**config.mk**
```make
export PLATFORM = asap7
export DESIGN_NAME = riscv_alu_arbiter
export DESIGN_NICKNAME = d
export VERILOG_FILES = /design/src/rtl/riscv_alu_pkg.sv /design/src/rtl/riscv_alu.sv /design/src/rtl/riscv_alu_rsp_slot.sv /design/src/rtl/riscv_alu_arbiter.sv
export SDC_FILE = /design/constraint.sdc
export NUM_CORES = 1
export LEC_CHECK = 0
export BUFFER_PORTS_ARGS = -buffer_cell BUFx2_ASAP7_75t_R
export CAP_MARGIN = 0
export CORE_MARGIN = 2
export CORE_UTILIZATION = 62
export CORNER = TC
export CTS_BUF_LIST = BUFx8_ASAP7_75t_R
export CTS_CLUSTER_DIAMETER = 25
export DETAILED_ROUTE_END_ITERATION = 16
export GPL_TIMING_DRIVEN = 0
export PLACE_DENSITY = 0.85
export SLEW_MARGIN = 0
export SYNTH_ARGS = -nofsm -noshare
export SYNTH_HDL_FRONTEND = slang
export SYNTH_SLANG_ARGS = --single-unit
export TNS_END_PERCENT = 50
```
**constraint.sdc**
```tcl
# times in ps, capacitances in fF
create_clock -name clk -period 1150 [get_ports clk]
set_clock_uncertainty 15 [all_clocks]
set_input_delay 172.5 -clock clk [delete_from_list [all_inputs] [get_ports clk]]
set_output_delay 172.5 -clock clk [all_outputs]
set_load 2 [all_outputs]
```
**src/rtl/riscv_alu_pkg.sv**
```systemverilog
// rtl/riscv_alu_pkg.sv - shared ALU op codes, request/response types and op legality check
package riscv_alu_pkg;

    localparam logic [3:0] ALU_AND = 4'b0000;
    localparam logic [3:0] ALU_OR  = 4'b0001;
    localparam logic [3:0] ALU_ADD = 4'b0010;
    localparam logic [3:0] ALU_SUB = 4'b0110;
    localparam logic [3:0] ALU_SLT = 4'b0111;
    localparam logic [3:0] ALU_SRL = 4'b1000;
    localparam logic [3:0] ALU_SLL = 4'b1001;
    localparam logic [3:0] ALU_SRA = 4'b1010;
    localparam logic [3:0] ALU_XOR = 4'b1101;

    typedef struct packed {
        logic [31:0] op1;
        logic [31:0] op2;
        logic [3:0]  alu_op;
    } alu_req_t;

    typedef struct packed {
        logic [31:0] result;
        logic        zero;
        logic        illegal;
    } alu_rsp_t;

    function automatic logic alu_op_legal(input logic [3:0] op);
        case (op)
            ALU_AND, ALU_OR, ALU_ADD, ALU_SUB, ALU_SLT,
            ALU_SRL, ALU_SLL, ALU_SRA, ALU_XOR: return 1'b1;
            default:                            return 1'b0;
        endcase
    endfunction

endpackage

```
**src/rtl/riscv_alu.sv**
```systemverilog
// rtl/riscv_alu.sv - combinational RV32 integer ALU, shifts use op2[4:0]
module riscv_alu
    import riscv_alu_pkg::*;
(
    input  logic [31:0] op1,
    input  logic [31:0] op2,
    input  logic [3:0]  alu_op,
    output logic [31:0] result,
    output logic        zero
);

    logic [4:0] shamt;
    assign shamt = op2[4:0];

    always_comb begin
        result = '0;
        case (alu_op)
            ALU_AND: result = op1 & op2;
            ALU_OR:  result = op1 | op2;
            ALU_ADD: result = op1 + op2;
            ALU_SUB: result = op1 - op2;
            ALU_SLT: result = {31'b0, ($signed(op1) < $signed(op2))};
            ALU_SRL: result = op1 >> shamt;
            ALU_SLL: result = op1 << shamt;
            ALU_SRA: result = $signed(op1) >>> shamt;
            ALU_XOR: result = op1 ^ op2;
            default: result = '0;
        endcase
    end

    assign zero = (result == '0);

endmodule

```
**src/rtl/riscv_alu_rsp_slot.sv**
```systemverilog
// rtl/riscv_alu_rsp_slot.sv - single-entry valid/ready response register
module riscv_alu_rsp_slot
    import riscv_alu_pkg::*;
(
    input  logic     clk,
    input  logic     rst,
    input  logic     load,
    input  alu_rsp_t load_data,
    input  logic     rsp_ready,
    output logic     rsp_valid,
    output alu_rsp_t rsp_data
);

    logic     valid_q, valid_d;
    alu_rsp_t data_q, data_d;

    // A load in the same cycle as a drain wins, so the slot reloads without a bubble.
    always_comb begin
        valid_d = valid_q;
        data_d  = data_q;
        if (load) begin
            valid_d = 1'b1;
            data_d  = load_data;
        end else if (rsp_ready) begin
            valid_d = 1'b0;
        end
    end

    always_ff @(posedge clk) begin
        if (rst) begin
            valid_q <= 1'b0;
            data_q  <= '0;
        end else begin
            valid_q <= valid_d;
            data_q  <= data_d;
        end
    end

    assign rsp_valid = valid_q;
    assign rsp_data  = data_q;

endmodule

```
**src/rtl/riscv_alu_arbiter.sv**
```systemverilog
// rtl/riscv_alu_arbiter.sv - two-port arbiter sharing one ALU with registered per-port responses
module riscv_alu_arbiter
    import riscv_alu_pkg::*;
#(
    parameter bit          RR_EN        = 1'b1,
    parameter int unsigned STARVE_LIMIT = 8
) (
    input  logic        clk,
    input  logic        rst,

    input  logic        p0_valid,
    output logic        p0_ready,
    input  logic [31:0] p0_op1,
    input  logic [31:0] p0_op2,
    input  logic [3:0]  p0_alu_op,
    output logic        p0_rsp_valid,
    input  logic        p0_rsp_ready,
    output logic [31:0] p0_rsp_result,
    output logic        p0_rsp_zero,
    output logic        p0_rsp_illegal,

    input  logic        p1_valid,
    output logic        p1_ready,
    input  logic [31:0] p1_op1,
    input  logic [31:0] p1_op2,
    input  logic [3:0]  p1_alu_op,
    output logic        p1_rsp_valid,
    input  logic        p1_rsp_ready,
    output logic [31:0] p1_rsp_result,
    output logic        p1_rsp_zero,
    output logic        p1_rsp_illegal
);

    localparam logic [7:0] STARVE_LIM = 8'(STARVE_LIMIT);

    alu_req_t    req0, req1, alu_req;
    alu_rsp_t    rsp0, rsp1, cap_rsp;
    logic        elig0, elig1, grant0, grant1, force1;
    logic        rr_last_q, rr_last_d;
    logic [7:0]  starve_cnt_q, starve_cnt_d;
    logic [31:0] alu_result;
    logic        alu_zero_unused;
    logic        op_legal;

    assign req0 = '{op1: p0_op1, op2: p0_op2, alu_op: p0_alu_op};
    assign req1 = '{op1: p1_op1, op2: p1_op2, alu_op: p1_alu_op};

    always_comb begin
        elig0        = p0_valid && (!p0_rsp_valid || p0_rsp_ready);
        elig1        = p1_valid && (!p1_rsp_valid || p1_rsp_ready);
        grant0       = 1'b0;
        grant1       = 1'b0;
        force1       = 1'b0;
        rr_last_d    = rr_last_q;
        starve_cnt_d = '0;

        if (!rst) begin
            if (RR_EN) begin
                if (elig0 && elig1) begin
                    grant0 = rr_last_q;
                    grant1 = !rr_last_q;
                end else begin
                    grant0 = elig0;
                    grant1 = elig1;
                end
            end else begin
                force1 = (starve_cnt_q >= STARVE_LIM);
                grant1 = elig1 && (!elig0 || force1);
                grant0 = elig0 && !grant1;
            end
        end

        if (grant0) rr_last_d = 1'b0;
        if (grant1) rr_last_d = 1'b1;

        // Counts only consecutive denied cycles; any gap in eligibility restarts it.
        if (!RR_EN && elig1 && !grant1)
            starve_cnt_d = (starve_cnt_q == 8'hFF) ? starve_cnt_q : starve_cnt_q + 8'd1;
    end

    always_ff @(posedge clk) begin
        if (rst) begin
            rr_last_q    <= 1'b1;
            starve_cnt_q <= '0;
        end else begin
            rr_last_q    <= rr_last_d;
            starve_cnt_q <= starve_cnt_d;
        end
    end

    assign p0_ready = grant0;
    assign p1_ready = grant1;
    assign alu_req  = grant1 ? req1 : req0;

    riscv_alu u_alu (
        .op1    (alu_req.op1),
        .op2    (alu_req.op2),
        .alu_op (alu_req.alu_op),
        .result (alu_result),
        .zero   (alu_zero_unused)
    );

    // Undefined op codes are still accepted but forced to a zero result flagged illegal.
    always_comb begin
        op_legal        = alu_op_legal(alu_req.alu_op);
        cap_rsp.result  = op_legal ? alu_result : 32'h0;
        cap_rsp.zero    = (cap_rsp.result == 32'h0);
        cap_rsp.illegal = !op_legal;
    end

    riscv_alu_rsp_slot u_slot0 (
        .clk       (clk),
        .rst       (rst),
        .load      (grant0),
        .load_data (cap_rsp),
        .rsp_ready (p0_rsp_ready),
        .rsp_valid (p0_rsp_valid),
        .rsp_data  (rsp0)
    );

    riscv_alu_rsp_slot u_slot1 (
        .clk       (clk),
        .rst       (rst),
        .load      (grant1),
        .load_data (cap_rsp),
        .rsp_ready (p1_rsp_ready),
        .rsp_valid (p1_rsp_valid),
        .rsp_data  (rsp1)
    );

    assign p0_rsp_result  = rsp0.result;
    assign p0_rsp_zero    = rsp0.zero;
    assign p0_rsp_illegal = rsp0.illegal;
    assign p1_rsp_result  = rsp1.result;
    assign p1_rsp_zero    = rsp1.zero;
    assign p1_rsp_illegal = rsp1.illegal;

endmodule
```
==> reports/metrics.cfg, run 1 <==
[route]
drc=0
dr_total_vias=32484
first_pass_iters=5
routed_via_density=10.7
postRouteAntennaNets=0
wl_um=12900
wl_per_cell_um=4.26
drt_iter0_markers=1367

[pwr]
leakagePower_nw=254
p_sw_share_pct=49.2
clock_power_share_pct=10.7
max-vdd-ir-drop_mv=1.76
intPower_mw=0.277
seqPwrFrac_pct=16.0
comb_power_share_pct=73.3
p_per_area_mw_per_mm2=1820
power_switching_mw=0.269

[worst_setup_path]
critPathMaxFanout=10
start_kind=input pin
end_kind=flip-flop
critPathLaunch=p0_rsp_ready
r2r_end=u_slot0.rsp_data[1]
r2r_setup_slack_ps=91
endpoint=u_slot0.rsp_data[1]
worstSetupPathType=in2reg
reg2reg_depth=27
slowest_stage=BUFx2
critPathRequiredTime_ps=1176
crit_arrival_ps=1151
slowest_delay_ps=57
rr_startpoint=u_slot0.rsp_valid

[clock_tree]
clk_latency_ps=54
clkTransAtPathRegs_ps=15
numCtsBuffers=9
cts_sinks=71
cts_resized=0
htree_levels=3
cts_setup_buffers=0
holdBufCountCts=0
cts_tree=built
clk_path_buf_depth=2
cts-root-buf=BUFx8

[final_layout]
fin_nets=3006
drive_gt1_share_pct=39.7
antenna_cells=0
syn_to_final_growth_pct=7.03
layout_common_cells=357 x BUFx2, 318 x AND2x2, 281 x OR3x1, 231 x NAND2x1, 224 x AO21x1
final_common_cell=BUFx2

[synthesis]
yosysSeqAreaShare_pct=7.36
syn_avg_cell_area_um2=0.105
syn_area_um2=281
async_reset_ff_share_pct=0
ys.flop_type=DFFHQNx1
ys_types=49
syn-instance-count=2671
synth_nets=2816
ys_warn_count=1
synth-seq-cells=71

[die]
fp.coreArea_um2=447
die_h_um=25.3
die_x_um=25.3
io_pins=214
rows=78
dieArea_um2=640
initial_core_util_pct=63.0

[timing]
rsz0062_at_grt=no
tightest_slew_ps=124
period_needed_ps=1125
timing.final.crit_share_pct=97.9
drv_slew=0
hold_viol_final=0
setup_viol=0
setup_ws_ps=24.6
maxSlewHeadroom_pct=61.1
fmax_mhz=889
setup-tns-final_ps=0

[place]
gp_congestion=0.901
dpl.hpwl_um=10300
dp_slack_ps=3.55
io_buffers=179

[global_route]
grt.total_usage_pct=22.5
grt_max_degree=13
grt_pass1_wl_um=17400
grt_pass1_vias=27313
overflow=0

[worst_hold_path]
hp-class=reg2reg

[flow_run]
max_cap_violations=0

[status]
status=finished, final reports clean

==> Yosys cell counts, types with 34 or more instances <==
master    count  area share, %
AO32x1       41            1.7
INVx1       170            2.6
DFFHQNx1     71            7.4
AOI22x1      38            2.0
XNOR2x2      54            3.1
OA21x2       87            3.2
OA211x2      96            4.0
AO221x1      72            3.7
AOI21x1      65            2.7
AND2x2      318            9.9
AOI211x1     34            2.1
AND3x1      122            3.8
AND4x1       80            2.9
AO21x1      224            7.0
OR3x1       281            8.7
OR4x1        39            1.4
BUFx2       178            4.6
NOR2x1       46            1.4
OR2x2        64            2.0
AO22x1       50            2.3
NAND2x1     231            7.2
OAI21x1      68            2.8
==> worst min path at each step <==
stage,startpoint,end,slack (ps),cells past startpoint
finish,u_slot1.rsp_data[22],u_slot1.rsp_data[22],48,2
global route,u_slot1.rsp_data[23],u_slot1.rsp_data[23],52,2
CTS,u_slot1.rsp_data[11],u_slot1.rsp_data[11],48,2
detailed placement,u_slot1.rsp_data[11],u_slot1.rsp_data[11],48,2
global placement,u_slot1.rsp_data[11],u_slot1.rsp_data[11],48,2
floorplan,u_slot0.rsp_data[13],u_slot0.rsp_data[13],46,2
==> per-stage QoR <==
| stage | area (µm²) | cells | power, mW | util, % | hold WS [ps] |
|---|---|---|---|---|---|
| floorplan | 281 | 2671 | 0.389 | - | 46.3 |
| global placement | 299 | 3006 | 0.468 | 66.9 | 47.7 |
| detailed placement | 299 | 3006 | 0.472 | 66.9 | 47.6 |
| CTS | 301 | 3022 | 0.529 | 67.4 | 48.3 |
| global route | 301 | 3022 | 0.549 | 67.4 | 51.6 |
| finish | 301 | 3022 | 0.547 | 67.4 | 48.2 |
==> cell families (layout without fill, tap and decap cells) <==
family                   Yosys count  in the layout  synth area share, %
XOR/XNOR                          71             71                 4.05
buffers and inverters            388            583                 8.64
AO/OA/AOI/OAI                    871            871                 38.2
AND/OR/NAND/NOR                 1243           1243                 40.5
flip-flops                        71             71                 7.36
adder cells (fa/ha/maj)           27             27                 1.34
==> worst max-delay path, delay by kind of cell <==
kind	cells	cell delay [ps]
buffers and inverters	7	274
AOI/OAI and AO/OA	13	376
adders and majority gates	2	73
and+or+nand+nor	6	228
==> sequential cells by signal, indices dropped and copies added (netlist names) <==
name	count
u_slot0.rsp_data	34
u_slot0.rsp_valid	1
rr_last_q	1
u_slot1.rsp_valid	1
u_slot1.rsp_data	34
==> area by class of cell <==
type | instances | area, µm²
well taps | 156 | 4.55
multi-input cells | 2212 | 236
repair buffers | 179 | 13.0
fillers | 2515 | 146
clock inverters | 6 | 0.423
plain buffers | 215 | 16.7
inverters | 173 | 7.63
flip-flops and latches | 71 | 20.7
clock buffers | 10 | 1.75
==> routing by layer <==
layer	up-vias	track usage [%]	share of wire, %	wire length (µm)
M7	-	1.64	0.92	118
M6	56	1.59	2.7	354
M1	10242	-	-	-
M5	334	13.3	11	1450
M3	5030	40.7	40	5180
M2	15355	40.0	22	2780
M4	1467	15.6	23	3000
==> power by group through the flow <==
stage	Clock (mW)	Combinational (mW)	Sequential, mW
final	0.0583	0.401	0.0875
after global routing	0.0601	0.401	0.0878
after CTS	0.0582	0.383	0.0875
after detailed placement	0	0.383	0.0897
after global placement	0	0.378	0.0896
after floorplan	0	0.300	0.0893
Note: power is estimated with default switching activity, not from simulation.
==> run 2, diff against run 1 <==
--- a/config.mk
+++ b/config.mk
@@ -8,13 +8,14 @@
 export BUFFER_PORTS_ARGS = -buffer_cell BUFx2_ASAP7_75t_R
 export CAP_MARGIN = 0
 export CORE_MARGIN = 2
-export CORE_UTILIZATION = 62
+export CORE_UTILIZATION = 56
 export CORNER = TC
 export CTS_BUF_LIST = BUFx8_ASAP7_75t_R
 export CTS_CLUSTER_DIAMETER = 25
 export DETAILED_ROUTE_END_ITERATION = 16
 export GPL_TIMING_DRIVEN = 0
-export PLACE_DENSITY = 0.85
+export PLACE_DENSITY = 0.78
+export REMOVE_ABC_BUFFERS = 1
 export SLEW_MARGIN = 0
 export SYNTH_ARGS = -nofsm -noshare
 export SYNTH_HDL_FRONTEND = slang
==> reports/metrics.cfg, run 2 (synthesis results as in run 1) <==
[pwr]
max-vdd-ir-drop_mv=0.826
leakagePower_nw=258
total_power_mw=0.529
p_per_area_mw_per_mm2=1770

[timing]
maxSlewHeadroom_pct=0.0805
setup_ws_ps=10.9
rsz0062_at_grt=no
drv_slew=0
hold_viol_final=0
timing.final.crit_share_pct=99.1
tightest_slew_ps=320
period_needed_ps=1139
setup_viol=0
fmax_mhz=878

[route]
drc=0
first_pass_iters=5
postRouteAntennaNets=0
routed_via_density=10.0
wl_per_cell_um=3.45
wl_um=10100
dr_total_vias=29238
drt_iter0_markers=1108

[global_route]
use_m2_pct=33.5
grt_pass1_vias=24612
grt_max_degree=93
busiest_layer=M2
use_m4_pct=7.18
grt.total_usage_pct=16.0
gr-usage-m3_pct=31.1
grt_pass1_wl_um=14200
overflow=0

[final_layout]
antenna_cells=0
syn_to_final_growth_pct=6.39
fin_nets=2887
multi_input_area_um2=237
regArea_um2=20.7
layout_common_cells=317 x AND2x2, 281 x OR3x1, 230 x NAND2x1, 224 x AO21x1, 212 x BUFx2
final_common_cell=AND2x2
drive_gt1_share_pct=37.1
fillers=2599

[worst_setup_path]
slowest_delay_ps=51
r2r_end=u_slot0.rsp_data[1]
worstSetupPathType=in2reg
start_kind=input pin
rr_startpoint=u_slot0.rsp_valid
r2r_setup_slack_ps=80
critPathMaxFanout=94
critPathRequiredTime_ps=1175
slowest_stage=AND5x1
crit_arrival_ps=1164
cp_common_cell=AND5x1
reg2reg_depth=29
end_kind=flip-flop

[worst_hold_path]
holdPathStages=2
hp-class=reg2reg
min_to=u_slot1.rsp_data[20]
worstHoldStart=u_slot1.rsp_data[20]

[die]
rows=82
die_x_um=26.4
initial_core_util_pct=56.8
die_h_um=26.4
fp.coreArea_um2=495
io_pins=214
dieArea_um2=698

[flow_run]
max_cap_violations=1

[place]
io_buffers=213
dpl.hpwl_um=7630
dp_slack_ps=-427
gp_congestion=0.738

[status]
status=finished, violations left
violations=max-capacitance violations

[clock_tree]
clk_latency_ps=53
clkTransAtPathRegs_ps=15
cts_sinks=71
clk_path_buf_depth=2
cts_tree=built
holdBufCountCts=0
numCtsBuffers=9
cts-root-buf=BUFx8
htree_levels=3

## run 2: final cells by class
cell class                      instances  share of cell area, %
Tap cell                              164                   1.60
Sequential cell                        71                   6.92
Inverter                              173                   2.82
Multi-Input combinational cell       2213                   79.1
Timing Repair Buffer                  272                   8.81
Timing Repair inverter                  2                 0.0779
Clock buffer                           10                  0.584
Clock inverter                          6                  0.117
## run 2: worst max-delay path by stage
stage,cells after the start,end,start
6_report,30,u_slot0.rsp_data[1],p0_rsp_ready
5_1_grt,25,u_slot1.rsp_data[1],p0_op2[0]
4_1_cts,32,u_slot0.rsp_data[1],p0_rsp_ready
3_5_place_dp,25,u_slot0.rsp_data[1],rst
3_3_place_gp,17,u_slot0.rsp_data[1],rst
2_1_floorplan,17,u_slot0.rsp_data[1],p0_valid
## run 2: layer usage
layer	wire (µm)	share of wire [%]
M7	27	0.27
M6	54	0.54
M5	656	6.5
M4	1980	20
M3	4530	45
M2	2810	28
## run 2: timing repair
action | 4_1_cts | 5_1_grt
endpoints found under the setup margin | 64 | 6
resized for setup | 22 | 3
setup buffers | 11 | 15
gates cloned | 8 | 4
pin swaps | 4 | 10
## run 2: power breakdown
group / internal [mW] / leakage (nW) / switching, mW / total, mW
registers: 0.0840 / 15.9 / 0.00351 / 0.0875
clock network: 0.0308 / 2.69 / 0.0258 / 0.0566
logic: 0.165 / 240 / 0.220 / 0.385
total: 0.279 / 258 / 0.249 / 0.529
## run 2: metrics by stage
| step | setup TNS, ps | cell area (µm²) | hold WS, ps | std cells | utilization [%] |
|---|---|---|---|---|---|
| 6_report | 0 | 299 | 48.6 | 2911 | 60.5 |
| 4_1_cts | 0 | 297 | 48.4 | 2890 | 60.1 |
| 3_5_place_dp | -13235 | 291 | 47.9 | 2856 | 58.9 |
| 5_1_grt | 0 | 299 | 49.3 | 2911 | 60.5 |
| 3_3_place_gp | -128936 | 285 | 47.6 | 2833 | 57.6 |
| 2_1_floorplan | -73211 | 265 | 46.3 | 2456 | - |
## run 2: critical path: cells and delay by family
family / cells / cell delay [ps]
simple gates: 8 / 326
buf+inv: 7 / 163
fa+ha+maj: 2 / 58
compound gates: 13 / 330
==> run 3, diff against run 2 <==
--- a/config.mk
+++ b/config.mk
@@ -5,6 +5,7 @@
 export SDC_FILE = /design/constraint.sdc
 export NUM_CORES = 1
 export LEC_CHECK = 0
+export ABC_AREA = 1
 export BUFFER_PORTS_ARGS = -buffer_cell BUFx2_ASAP7_75t_R
 export CAP_MARGIN = 0
 export CORE_MARGIN = 2
@@ -14,10 +15,10 @@
 export CTS_CLUSTER_DIAMETER = 25
 export DETAILED_ROUTE_END_ITERATION = 16
 export GPL_TIMING_DRIVEN = 0
+export HOLD_SLACK_MARGIN = 8.0
 export PLACE_DENSITY = 0.78
 export REMOVE_ABC_BUFFERS = 1
 export SLEW_MARGIN = 0
 export SYNTH_ARGS = -nofsm -noshare
 export SYNTH_HDL_FRONTEND = slang
 export SYNTH_SLANG_ARGS = --single-unit
-export TNS_END_PERCENT = 50
==> reports/metrics.cfg, run 3 <==
[die]
initial_core_util_pct=56.7
fp.coreArea_um2=493
dieArea_um2=693
io_pins=214
rows=82
die_h_um=26.3
die_x_um=26.3

[final_layout]
fin_nets=3023
drive_gt1_share_pct=18.4
final_common_cell=NAND2x1
layout_common_cells=477 x NAND2x1, 415 x OAI21x1, 405 x INVx1, 372 x AOI21x1, 276 x NOR2x1
fillers=2677
antenna_cells=0
syn_to_final_growth_pct=8.45
utilization_pct=61.5
fin_cells=3047

[global_route]
grt.total_usage_pct=13.9
overflow=0
grt_max_degree=42
grt_pass1_wl_um=12400
grt_pass1_vias=21782

[synthesis]
synth-compound-area-share_pct=41.1
synthTopCellsByArea=OAI21x1 17%, AOI21x1 16%, NAND2x1 15%
syn_area_um2=279
syn-instance-count=2724
ys_warn_count=1
synth_common_cells=477 x NAND2x1, 415 x OAI21x1, 406 x INVx1, 372 x AOI21x1, 277 x NOR2x1
synth_simple_gate_area_share_pct=37.2
yosysTopAreaCell=OAI21x1
synth_most_common_cell=NAND2x1
synth-xor-area-share_pct=3.62
yosysSeqAreaShare_pct=7.41
ys.flop_type=DFFHQNx1
async_reset_ff_share_pct=0
syn_avg_cell_area_um2=0.103
synth_comb_area_leader=compound AO/OA/AOI/OAI gates
yosysTopAreaCellShare_pct=17.3
synthAdderAreaFrac_pct=0.360
synth-seq-cells=71
ys_types=39

[timing]
setup_viol=0
hold_viol_final=0
rsz0062_at_grt=no
tightest_slew_ps=316
setup_ws_ps=23.8
maxSlewHeadroom_pct=1.37
drv_slew=0
period_needed_ps=1126
fmax_mhz=888
timing.final.crit_share_pct=97.9
setup-tns-final_ps=0

[clock_tree]
cts_tree=built
clkTransAtPathRegs_ps=15
numCtsBuffers=9
cts_sinks=71
cts_setup_buffers=0
htree_levels=3
cts-root-buf=BUFx8
clk_latency_ps=53
clk_path_buf_depth=2

[pwr]
leakagePower_nw=237
max-vdd-ir-drop_mv=0.837
total_power_mw=0.602
p_per_area_mw_per_mm2=1990

[place]
place_inst=3029
io_buffers=213
dp_slack_ps=-70.0
gp_congestion=0.697
dpl.hpwl_um=7220

[worst_hold_path]
hp-class=reg2reg
worstHoldStart=u_slot1.rsp_data[5]
min_to=u_slot1.rsp_data[5]
holdPathStages=1

[worst_setup_path]
path_cells=BUFx2, NOR2x2, BUFx16f, BUFx16f, INVx4, BUFx24, NOR2x2, NAND2x1, NAND2x1, NAND2x1, INVx1, NAND2x1, INVx1, AOI22x1, AND4x1, OAI21x1, AOI21x1, NAND2x1, NOR2x1, NAND2x1, NOR3x1, NAND3x1, AOI21x1
end_kind=flip-flop
worstSetupPathType=in2reg
critPathRequiredTime_ps=1170
critPathMaxFanout=41
slowest_delay_ps=168
cp_common_cell=NAND2x1
crit_arrival_ps=1146
rr_startpoint=u_slot1.rsp_valid
start_kind=input pin
slowest_stage=INVx1
reg2reg_depth=23
r2r_setup_slack_ps=100
r2r_end=u_slot0.rsp_data[1]

[route]
wl_per_cell_um=2.74
routed_via_density=8.17
wl_um=8340
postRouteAntennaNets=0
first_pass_iters=6
dr_total_vias=24879
drt_iter0_markers=410
drc=0

[status]
status=finished, final reports clean

[flow_run]
max_cap_violations=0

## run 3: changes by cell type in the layout (fill, tap and decap cells not counted), sizes merged, moves of 73 or more
cell,delta
AND2,-248
OA211,-95
OR3,-273
NAND2,+257
NOR2,+239
OAI21,+347
INV,+236
AOI21,+307
AND3,-99
NAND3,+110
AO21,-138
AND4,-73
## run 3: worst max path at each step
stage | depth (start not counted) | from | end
after floorplan | 26 | p1_valid | u_slot0.rsp_data[1]
after global placement | 26 | rst | u_slot1.rsp_data[1]
after detailed placement | 23 | p1_rsp_ready | u_slot1.rsp_data[1]
after CTS | 23 | p1_rsp_ready | u_slot0.rsp_data[1]
after global routing | 24 | p1_rsp_ready | u_slot0.rsp_data[1]
final | 23 | rst | u_slot0.rsp_data[1]
## run 3: final cells by class
cell class	count	area, µm²	area share (%)
Clock buffer	12	2.10	0.693
Sequential cell	71	20.7	6.84
Timing Repair Buffer	264	27.0	8.92
Inverter	411	18.1	5.99
Clock inverter	4	0.233	0.0770
Tap cell	164	4.78	1.58
Multi-Input combinational cell	2121	230	75.9
## run 3: metrics by stage
stage,instance area (µm²),hold WS (ps)
detailed placement,300,38.6
global route,303,40.4
floorplan,269,36.8
CTS,302,39.0
finish,303,38.7
global placement,289,38.8
## run 3: what timing repair did
item / 4_1_cts / 5_1_grt
endpoints found under the hold margin: 0 / 0
hold buffers: 0 / 0
resized for setup: 1 / 2
setup endpoints to repair: 2 / 2
## run 3: routing by layer
metal	GRT usage [%]	routed length [µm]
M2	30.7	2710
M3	27.1	3840
M4	4.83	1270
M5	5.13	497
M6	0.00874	0
M7	0.273	18
## run 3: critical path: cells and delay by family
family                 cells  cell delay, ps
and+or+nand+nor           12             432
AOI/OAI and AO/OA          4             105
buffers and inverters      7             349
## run 3: cells by family after synthesis
group / count (synthesis)
flops: 71
fa+ha+maj: 6
xor+xnor: 63
compound gates: 1005
buf+inv: 532
simple gates: 1047
## run 3: power by group
group | switching, mW | internal [mW] | total, mW
logic | 0.304 | 0.150 | 0.454
clock network | 0.0255 | 0.0361 | 0.0616
registers | 0.00235 | 0.0836 | 0.0860
